### src/rtl/switch_debounce_4.sv
// -----------------------------------------------------------------------------
// switch_debounce_4
//
// Four-channel push-switch debouncer. Each raw, asynchronous, bouncy switch
// input passes through a 2-flop synchroniser and then a stability counter.
// A change is only accepted once the synchronised input has differed from
// the current stable level for DEBOUNCE_LIMIT consecutive cycles. Any return
// to the stable level throws the partial count away.
// A debounced 0->1 transition also raises a registered one-cycle press pulse.
//
// Parameters
//   DEBOUNCE_LIMIT  cycles a change must persist before it is accepted (>= 2)
//
// Ports
//   i_Clk        in   1  system clock, all logic on the rising edge
//   i_Rst_L      in   1  synchronous reset, active-low
//   i_Switch_1   in   1  raw switch 1 (asynchronous, bouncy)
//   i_Switch_2   in   1  raw switch 2
//   i_Switch_3   in   1  raw switch 3
//   i_Switch_4   in   1  raw switch 4
//   o_Switch_1   out  1  debounced level, switch 1
//   o_Switch_2   out  1  debounced level, switch 2
//   o_Switch_3   out  1  debounced level, switch 3
//   o_Switch_4   out  1  debounced level, switch 4
//   o_Press      out  4  bit n-1 pulses for one cycle when o_Switch_n goes 0->1
// -----------------------------------------------------------------------------
module switch_debounce_4 #(
    parameter int DEBOUNCE_LIMIT = 250000
) (
    input  logic       i_Clk,
    input  logic       i_Rst_L,
    input  logic       i_Switch_1,
    input  logic       i_Switch_2,
    input  logic       i_Switch_3,
    input  logic       i_Switch_4,
    output logic       o_Switch_1,
    output logic       o_Switch_2,
    output logic       o_Switch_3,
    output logic       o_Switch_4,
    output logic [3:0] o_Press
);

    // Counter width follows from the limit; the count tops out at
    // DEBOUNCE_LIMIT-1, which always fits in $clog2(DEBOUNCE_LIMIT) bits.
    localparam int CNT_W = $clog2(DEBOUNCE_LIMIT);
    localparam logic [CNT_W-1:0] CNT_MAX = CNT_W'(DEBOUNCE_LIMIT - 1);

    logic [3:0] raw;
    logic [3:0] level;
    logic [3:0] press;

    assign raw = {i_Switch_4, i_Switch_3, i_Switch_2, i_Switch_1};

    generate
        for (genvar n = 0; n < 4; n++) begin : g_chan
            logic             sync1;
            logic             sync2;
            logic             stable;
            logic             pulse;
            logic [CNT_W-1:0] cnt;
            logic             differs;
            logic             commit;

            // The change is committed on the edge where the count has already
            // reached its ceiling and the input still disagrees.
            always_comb begin
                differs = (sync2 != stable);
                commit  = differs && (cnt == CNT_MAX);
            end

            // Synchroniser, stability counter, stable level and press pulse.
            // The pulse is registered on the same edge that commits a 1, so it
            // is high exactly in the first cycle the new level is visible.
            always_ff @(posedge i_Clk) begin
                if (!i_Rst_L) begin
                    sync1  <= 1'b0;
                    sync2  <= 1'b0;
                    stable <= 1'b0;
                    pulse  <= 1'b0;
                    cnt    <= '0;
                end else begin
                    sync1 <= raw[n];
                    sync2 <= sync1;
                    pulse <= commit && sync2;
                    if (!differs) begin
                        cnt <= '0;
                    end else if (commit) begin
                        stable <= sync2;
                        cnt    <= '0;
                    end else begin
                        cnt <= cnt + CNT_W'(1);
                    end
                end
            end

            assign level[n] = stable;
            assign press[n] = pulse;
        end
    endgenerate

    assign o_Switch_1 = level[0];
    assign o_Switch_2 = level[1];
    assign o_Switch_3 = level[2];
    assign o_Switch_4 = level[3];
    assign o_Press    = press;

endmodule
### config.mk
export PLATFORM = asap7
export DESIGN_NAME = switch_debounce_4
export DESIGN_NICKNAME = d
export VERILOG_FILES = /design/src/rtl/switch_debounce_4.sv
export SDC_FILE = /design/constraint.sdc
export NUM_CORES = 1
export LEC_CHECK = 0
export BUFFER_PORTS_ARGS = -buffer_cell BUFx2_ASAP7_75t_R
export CORE_ASPECT_RATIO = 0.75
export CORE_MARGIN = 2
export CORE_UTILIZATION = 35
export CORNER = BC
export DETAILED_ROUTE_END_ITERATION = 16
export GPL_TIMING_DRIVEN = 1
export PLACE_DENSITY = 0.59
export SLEW_MARGIN = 20
export SYNTH_ARGS = -nofsm -noshare
export SYNTH_HDL_FRONTEND = slang
export SYNTH_SLANG_ARGS = --single-unit
### constraint.sdc
# times in ps, capacitances in fF
create_clock -name i_Clk -period 505 [get_ports i_Clk]
set_clock_uncertainty 5 [all_clocks]
set_input_delay 50.5 -clock i_Clk [delete_from_list [all_inputs] [get_ports i_Clk]]
set_output_delay 50.5 -clock i_Clk [all_outputs]
set_load 2 [all_outputs]
==> flow_summary_export.csv, run 1 <==
group,metric,value,unit
sta,fin_crit_sh,43.9,%
floorplan,ios,14,
finish,n_antenna_cell,0,
sta,setup_viol,0,
finish,final_area,63.4,µm²
clock_tree,cts_tree,"built",
global_routing,overflow,0,
clock_tree,clk_latency,49,ps
synth,ys_ff_latch,88,
route,wl_per_cell,1.78,µm
floorplan,core_area,167,µm²
clock_tree,clkTransAtPathRegs,20,ps
floorplan,num_rows,41,
critical_path,critical_path_buf_inv_count,0,
critical_path,worstPathArrival,253,ps
synth,synthesis.area,60.6,µm²
critical_path,cp-start-kind,"register",
critical_path,worst_setup_path_end_kind,"register",
sta,finalSetupTns,0,ps
route,viasPerCell,7.12,
synth,ys_seq_area_share,42.3,%
synth,syn_inst,441,
sta,slew_viol_final,0,
sta,tightest_slew,102,ps
finish,nets,447,
sta,timing.fmax,4510,MHz
floorplan,fp.dieW,19.2,µm
sta,max_slew_margin,68.2,%
critical_path,crit_required,537,ps
global_routing,grt_pass1_wl,1.56,mm
placed_design,place_congestion,0.531,
critical_path,critPathTopFamily,"simple AND/OR/NAND/NOR gates",
critical_path,slowest_delay,77,ps
route,dr.pass1.iters,4,
outcome,status,"completed",
synth,synthesis.nets,447,
critical_path,worst-setup-path-type,"register to register",
synth,ys_types,29,
finish,layout_commonest_cell,"DFFHQNx1",
finish,final_cell_mix,"DFFHQNx1, AND3x1, INVx1, OR3x1, NAND2x1",
route,vias,3760,
clock_tree,cts_buffers,9,
finish,seqCellArea,25.7,µm²
finish,syn2layout_area_growth,4.59,%
flow_run,drv_cap,0,
placed_design,dp_hpwl,667,µm
global_routing,grt_start_max_net_pins,20,
floorplan,die_y,15.4,µm
sta,hold_ws,5.95,ps
synth,yosysWarnings,1,
placed_design,place_area,61.8,µm²
clock_tree,holdBufCountCts,0,
sta,rsz0062_at_grt,"false",
placed_design,port_buffers,13,
clock_tree,htree_levels,3,
critical_path,crit_path_cell_trace,"OR5x1, OR5x1, AOI211x1",
floorplan,die_area,296,µm²
hold_path,hold_class,"input port to register",
finish,fillCellCount,761,
route,ant_nets,0,
critical_path,crit_fanout,19,
route,drt_iter0_drc,158,
synth,ys_async_sr_fraction,0,%
finish,drive_gt1_share,22.4,%
sta,hold_violations,0,
clock_tree,postCtsResizedCells,0,
synth,ys.flop_type,"DFFHQNx1",
clock_tree,cts.sinks,88,
clock_tree,postCtsSetupBuffers,0,
finish,multiInputGateArea,31.0,µm²
synth,synth.avg_cell_area,0.137,µm²
sta,min_period,222,ps
power,power_density,6760,mW/mm²
floorplan,start_util,36.2,%
route,wl,940,µm
power,ir_worst_vdd,0.00177,V
critical_path,crit_top_cell,"OR5x1",
clock_tree,cts_buffer_depth,2,
power,p_leak,36.3,nW
power,finalPower,429,µW
global_routing,grt_pass1_vias,3447,
critical_path,crit_slowest_cell,"OR5x1",
clock_tree,cts_root_buf,"BUFx4",
route,drc,0,
global_routing,grt_use_total,3.93,%
-- area by class of cell --
cell class / instances / share of cell area [%]
inverters: 40 / 2.76
well taps: 82 / 3.77
clock buffers: 13 / 2.12
clock inverters: 3 / 0.460
repair buffers: 13 / 1.49
flip-flops and latches: 88 / 40.5
multi-input cells: 289 / 48.9
-- state kept, by name, summed over array words and instances (netlist names) --
| register | cells |
|---|---|
| g_chan.pulse | 4 |
| g_chan.cnt | 72 |
| g_chan.sync2 | 4 |
| o_Switch_2 | 1 |
| o_Switch_3 | 1 |
| o_Switch_1 | 1 |
| o_Switch_4 | 1 |
| g_chan.sync1 | 4 |
-- final timing paths --
| kind | from | end | slack [ps] | depth (start not counted) |
|---|---|---|---|---|
| worst min register to register | g_chan[2].sync1$_SDFF_PN0_ | g_chan[2].sync2$_SDFF_PN0_ | 25 | 1 |
| worst max-delay path | g_chan[0].cnt[0]$_SDFF_PP0_ | o_Switch_1$_SDFFE_PN0P_ | 283 | 3 |
| worst max register to register | g_chan[0].cnt[0]$_SDFF_PP0_ | o_Switch_1$_SDFFE_PN0P_ | 283 | 3 |
| worst min-delay path | i_Switch_2 | g_chan[1].sync1$_SDFF_PN0_ | 6 | 2 |
-- cell families (layout without fill, tap and decap cells) --
kind of cell / Yosys count / after routing / share of synthesized area (%)
xor gates and xnor gates: 19 / 19 / 5.03
and+or+nand+nor: 221 / 221 / 35.0
DFF: 88 / 88 / 42.3
buffers and inverters: 64 / 69 / 6.49
AOI/OAI and AO/OA: 49 / 49 / 11.2
-- per-layer routing --
metal	track usage (%)	routed length (µm)	vias to the layer above
M1	-	-	1555
M2	9.65	435	2062
M3	6.84	426	122
M4	1.50	55	21
M5	1.42	22	0
M6	0	0	0
M7	0	0	-
-- stage by stage --
step,cells,setup slack [ps],util [%]
detailed placement,512,280,36.9
finish,528,283,37.9
global route,528,276,37.9
CTS,528,284,37.9
floorplan,441,308,-
global placement,512,283,36.9
-- cell usage after synthesis, drive strengths merged, types with 5 or more instances --
cell type  number  area (µm²)
AND2           18        1.57
AND3           50        4.39
AND4           18        1.84
AO21            5       0.437
AO31            8        1.87
BUF            24        2.19
DFFHQN         88        25.7
INV            40        1.75
NAND2          29        2.54
NOR2           11       0.962
NOR3            9        1.44
OA211          10        1.17
OAI21          22        2.57
OR2            11       0.962
OR3            33        2.92
OR4            27        2.76
OR5             9        1.05
XNOR2           6       0.962
XOR2           13        2.08
-- worst register-to-register path, stage delays in order, from the launching register on --
cell	delay [ps]
DFFHQNx1	53
OR5x1	55
OR5x1	79
AOI211x1	18
-- power by group --
group / switching (mW) / internal, mW
logic: 0.00410 / 0.00349
clock network: 0.0938 / 0.0639
registers: 0.00147 / 0.262
total: 0.0994 / 0.329
Power figures use the tool's default switching activity.
==> run 2: changes to the inputs <==
- ABC_AREA: unset -> 1
- clock period: 505 -> 210 ps (I/O delays scaled with it)
==> run 2 against run 1 <==
  * Via count rose by 17%
  * Final cell count rose by 43%
  * Worst hold slack got worse by 3.0 ps
  * First-iteration DRC count fell by 54%
  * Flip-flop and latch count did not move
  * Sequential share of layout area fell by 9.7 points
  * Worst setup slack got worse by 260 ps
==> flow_summary_export.csv, run 2 <==
group,metric,value,unit
route,ant_nets,0,
global_routing,grt_start_max_net_pins,19,
placed_design,port_buffers,13,
sta,setup_viol,0,
critical_path,crit_required,242,ps
clock_tree,cts_buffers,9,
floorplan,start_util,35.8,%
route,drt_iter0_drc,72,
floorplan,ios,14,
finish,fillCellCount,1074,
route,wl,1.10,mm
hold_path,hold_class,"input port to register",
sta,hold_ws,2.99,ps
synth,synth.area.top_cells,"DFFHQNx1, NOR2x1, NAND2x1, XOR2x2, NAND3x1",
floorplan,fp.dieW,21.2,µm
clock_tree,cts_root_buf,"BUFx4",
finish,drive_gt1_share,20.6,%
route,vias,4416,
sta,min_period,189,ps
power,finalPower,1.05,mW
finish,nets,661,
critical_path,worstSetupStartpoint,"g_chan[2].cnt[0]$_SDFF_PP0_",
synth,ys_async_sr_fraction,0,%
global_routing,grt_use_total,4.02,%
power,power_density,12600,mW/mm²
finish,final_cell_mix,"NOR2x1, NAND2x1, DFFHQNx1, INVx1, XOR2x2",
critical_path,worstPathArrival,221,ps
route,wl_per_cell,1.46,µm
finish,final_area,83.4,µm²
floorplan,die_y,16.9,µm
placed_design,dp_hpwl,861,µm
synth,ys_seq_area_share,33.0,%
floorplan,die_area,359,µm²
synth,ys_types,24,
clock_tree,cts_tree,"built",
critical_path,crit_fanout,18,
critical_path,r2r_start,"g_chan[2].cnt[0]$_SDFF_PP0_",
sta,finalSetupTns,0,ps
route,viasPerCell,5.86,
sta,slew_viol_final,0,
synth,ys_ff_latch,88,
clock_tree,clkTransAtPathRegs,19,ps
global_routing,grt_pass1_vias,4335,
synth,syn_inst,623,
floorplan,core_area,217,µm²
synth,yosysWarnings,1,
global_routing,overflow,0,
flow_run,drv_cap,0,
sta,max_slew_margin,82.1,%
sta,tightest_slew,57.2,ps
synth,synth.avg_cell_area,0.125,µm²
route,drc,0,
sta,timing.fmax,5290,MHz
critical_path,worst_setup_path_end_kind,"register",
synth,synthesis.area,77.8,µm²
finish,syn2layout_area_growth,7.31,%
sta,hold_violations,0,
floorplan,num_rows,47,
placed_design,place_area,80.9,µm²
finish,n_antenna_cell,0,
clock_tree,postCtsSetupBuffers,0,
finish,largest_register_ff_count,72,
critical_path,worst-setup-path-type,"register to register",
synth,synthDominantCellAreaShare,33.0,%
clock_tree,cts.sinks,88,
sta,fin_crit_sh,90.1,%
clock_tree,cts_buffer_depth,2,
power,ir_worst_vdd,0.00386,V
synth,synthesis.nets,629,
clock_tree,clk_latency,49,ps
hold_path,hp-start,"i_Rst_L",
route,dr.pass1.iters,4,
synth,synth_most_common_cell,"NOR2x1",
sta,rsz0062_at_grt,"false",
clock_tree,htree_levels,3,
synth,yosysTopAreaCell,"DFFHQNx1",
finish,top_register,"g_chan.cnt",
finish,final_core_util,38.4,%
finish,layout_commonest_cell,"NOR2x1",
outcome,status,"completed",
critical_path,cp-start-kind,"register",
global_routing,grt_pass1_wl,1.93,mm
synth,ys.flop_type,"DFFHQNx1",
power,p_leak,48.2,nW
placed_design,place_congestion,0.542,
synth,netlist_top_cells_count,"NOR2x1, NAND2x1, DFFHQNx1",
[run 2: cell type report]
class	count	area, µm²	share of cell area (%)
well taps	94	2.74	3.28
inverters	86	3.78	4.53
clock inverters	2	0.146	0.175
repair buffers	37	3.03	3.63
clock buffers	14	1.49	1.78
multi-input cells	433	46.6	55.8
flip-flops and latches	88	25.7	30.8
[run 2: cells by family after synthesis]
kind of cell    after synthesis  share of synthesized area (%)
simple gates                336                           42.8
buf+inv                     102                           7.07
flops                        88                           33.0
compound gates               49                           7.26
xor+xnor                     48                           9.90
[run 2: through the flow]
stage,worst slack (ps),std cells
2_1_floorplan,15.3,623
3_3_place_gp,26.6,725
3_5_place_dp,23.7,725
4_1_cts,23.9,754
5_1_grt,14.5,754
6_report,20.8,754
[run 2: critical path, cell delays in order, from the launching register on]
cell and delay, ps:
DFFHQNx1 50, NOR2x2 21, NAND2x2 25, NOR2x2 12, NAND2x1 12, OAI21x1 9, BUFx6f 20, NOR2x1 12
[run 2: repair_timing]
item	4_1_cts	5_1_grt
endpoints found under the hold margin	8	0
hold buffers	13	0
gates resized for setup	0	0
[run 2: worst paths after layout]
| path | endpoint | slack (ps) | depth (start not counted) |
|---|---|---|---|
| setup / recovery | g_chan[2].cnt[4]$_SDFF_PP0_ | 21 | 7 |
| hold / removal | o_Switch_2$_SDFFE_PN0P_ | 3 | 4 |
| setup reg to reg | g_chan[2].cnt[4]$_SDFF_PP0_ | 21 | 7 |
| hold reg to reg | g_chan[2].sync2$_SDFF_PN0_ | 25 | 1 |
[run 2: power by group]
| part | internal, mW | leakage [nW] | switching [mW] |
|---|---|---|---|
| clock | 0.169 | 1.23 | 0.214 |
| combinational | 0.0149 | 32.5 | 0.0180 |
| sequential | 0.630 | 14.5 | 0.00286 |
| total | 0.814 | 48.2 | 0.235 |
[run 2: layer usage]
metal  global-route usage (%)  routed length, µm
M3                       7.55                507
M6                          0                  0
M7                          0                  0
M5                      0.862                 20
M4                       1.46                 45
M2                       9.62                530
==> run 3: changes to the inputs <==
- ABC_CLOCK_PERIOD_IN_PS: unset -> 210
- CORE_ASPECT_RATIO: 0.75 -> 0.6
- CORE_UTILIZATION: 35 -> 45
- PLACE_DENSITY: 0.59 -> 0.7
==> run 3 against run 2 <==
  * Combinational power fell by 1%
  * Clock-buffer cell count rose by 1
  * Global-route usage rose by 0.83 points
  * Register-to-register slack gained 2 ps
  * Sequential share of layout area down 0.075 points
  * Utilization increased by 11 points
  * Wire length grew 0.36%
  * Critical path type unchanged
  * Largest cell class unchanged
==> flow_summary_export.csv, run 3 (synthesis results as in run 2) <==
group,metric,value,unit
global_routing,grt_pass1_vias,4413,
placed_design,place_area,80.3,µm²
clock_tree,cts_tree,"built",
route,dr.pass1.iters,3,
critical_path,r2r_start,"g_chan[2].cnt[0]$_SDFF_PP0_",
hold_path,hold_class,"input port to register",
finish,top_register,"g_chan.cnt",
route,m2_length,531,µm
finish,largest_register_ff_count,72,
sta,setup_viol,0,
flow_run,drv_cap,0,
clock_tree,cts_root_buf,"BUFx4",
sta,hold_ws,2.40,ps
power,p_leak,49.2,nW
route,ant_nets,0,
critical_path,worst_setup_path_end_kind,"register",
hold_path,hp-start,"i_Switch_4",
route,vias,4405,
critical_path,slowest_delay,50,ps
sta,slew_viol_final,0,
critical_path,r2r-end,"g_chan[2].cnt[16]$_SDFF_PP0_",
route,wl_per_cell,1.51,µm
global_routing,grt_start_max_net_pins,19,
placed_design,place_congestion,0.527,
finish,nets,659,
clock_tree,clk_latency,49,ps
route,top_layer,"M5",
global_routing,grt_use_total,4.85,%
route,viasPerCell,6.02,
floorplan,fp.dieW,21.0,µm
outcome,status,"completed",
critical_path,crit_path_cell_trace,"NOR2x2, NAND2x2, NOR3x1, INVx1, OAI21x1, AOI21x1",
floorplan,die_area,297,µm²
finish,final_area,83.6,µm²
route,drc,0,
clock_tree,htree_levels,3,
power,finalPower,1.21,mW
power,ir_worst_vdd,0.00537,V
finish,syn2layout_area_growth,7.58,%
floorplan,start_util,46.0,%
critical_path,r2r_slack,23,ps
finish,n_antenna_cell,0,
finish,final_cell_mix,"NOR2x1, NAND2x1, DFFHQNx1, INVx1, XOR2x2",
clock_tree,clkTransAtPathRegs,20,ps
sta,hold_violations,0,
critical_path,worst-setup-path-type,"register to register",
placed_design,pre_cts_ws,23.5,ps
sta,min_period,187,ps
route,wl,1.11,mm
clock_tree,cts.sinks,88,
sta,fin_crit_sh,89.0,%
global_routing,grt_pass1_wl,1.94,mm
critical_path,path_depth,6,
finish,drive_gt1_share,20.4,%
placed_design,port_buffers,13,
floorplan,die_y,14.2,µm
sta,max_slew_margin,73.8,%
critical_path,endpoint,"g_chan[2].cnt[16]$_SDFF_PP0_",
critical_path,critical_path_buf_inv_count,1,
finish,stdcell_count,732,
critical_path,cp-start-kind,"register",
critical_path,crit_required,244,ps
clock_tree,cts_buffers,9,
route,routed-wl-m3,497,µm
clock_tree,postCtsResizedCells,0,
sta,tightest_slew,83.7,ps
floorplan,ios,14,
global_routing,overflow,0,
floorplan,num_rows,37,
route,wl_m4,61,µm
placed_design,dp_hpwl,876,µm
floorplan,core_area,169,µm²
placed_design,dp.cells,705,
critical_path,crit_fanout,6,
critical_path,r2r_cells,6,
sta,fin_ws,23.1,ps
power,power_density,14500,mW/mm²
finish,final_core_util,49.5,%
critical_path,worstPathArrival,221,ps
sta,rsz0062_at_grt,"false",
finish,layout_commonest_cell,"NOR2x1",
critical_path,worstSetupStartpoint,"g_chan[2].cnt[0]$_SDFF_PP0_",
clock_tree,cts_buffer_depth,2,
finish,fillCellCount,816,
critical_path,critPathTopFamily,"simple AND/OR/NAND/NOR gates",
clock_tree,postCtsSetupBuffers,0,
sta,finalSetupTns,0,ps
route,drt_iter0_drc,61,
critical_path,crit_slowest_cell,"DFFHQNx1",
sta,timing.fmax,5350,MHz
run 3: layer usage:
layer	GRT usage, %	vias up
M7	0	-
M6	0	0
M5	0.851	0
M4	1.66	16
M3	8.97	118
M2	12.1	2328
M1	-	1943
run 3: worst min-delay path: cells and delay by family:
| family | cells | cell delay (ps) |
|---|---|---|
| buf+inv | 3 | 35 |
| simple gates | 1 | 13 |
run 3: power breakdown:
group	total, mW	internal [mW]	switching [mW]
Sequential	0.633	0.630	0.00303
Clock	0.546	0.318	0.229
Combinational	0.0326	0.0145	0.0181
Total	1.21	0.962	0.250
run 3: worst min-delay path by stage:
| stage | cells past startpoint | end |
|---|---|---|
| after CTS | 4 | g_chan[0].sync1$_SDFF_PN0_ |
| after global routing | 4 | g_chan[1].sync1$_SDFF_PN0_ |
| after global placement | 1 | g_chan[1].sync2$_SDFF_PN0_ |
| after detailed placement | 1 | g_chan[3].sync2$_SDFF_PN0_ |
| after floorplan | 1 | g_chan[0].sync1$_SDFF_PN0_ |
| final | 4 | g_chan[3].sync1$_SDFF_PN0_ |
run 3: area by class of cell:
type	instances	area, µm²	share of cell area (%)
tap	74	2.16	2.58
multi-input combinational	433	46.6	55.7
timing repair buffer	35	2.89	3.45
sequential	88	25.7	30.7
clock inverter	1	0.0729	0.0872
clock buffer	15	2.49	2.98
inverter	86	3.78	4.51
run 3: timing repair:
action / CTS / global route
endpoints found under the hold margin: 8 / 2
setup endpoints to repair: 0 / 0
hold buffers: 9 / 2
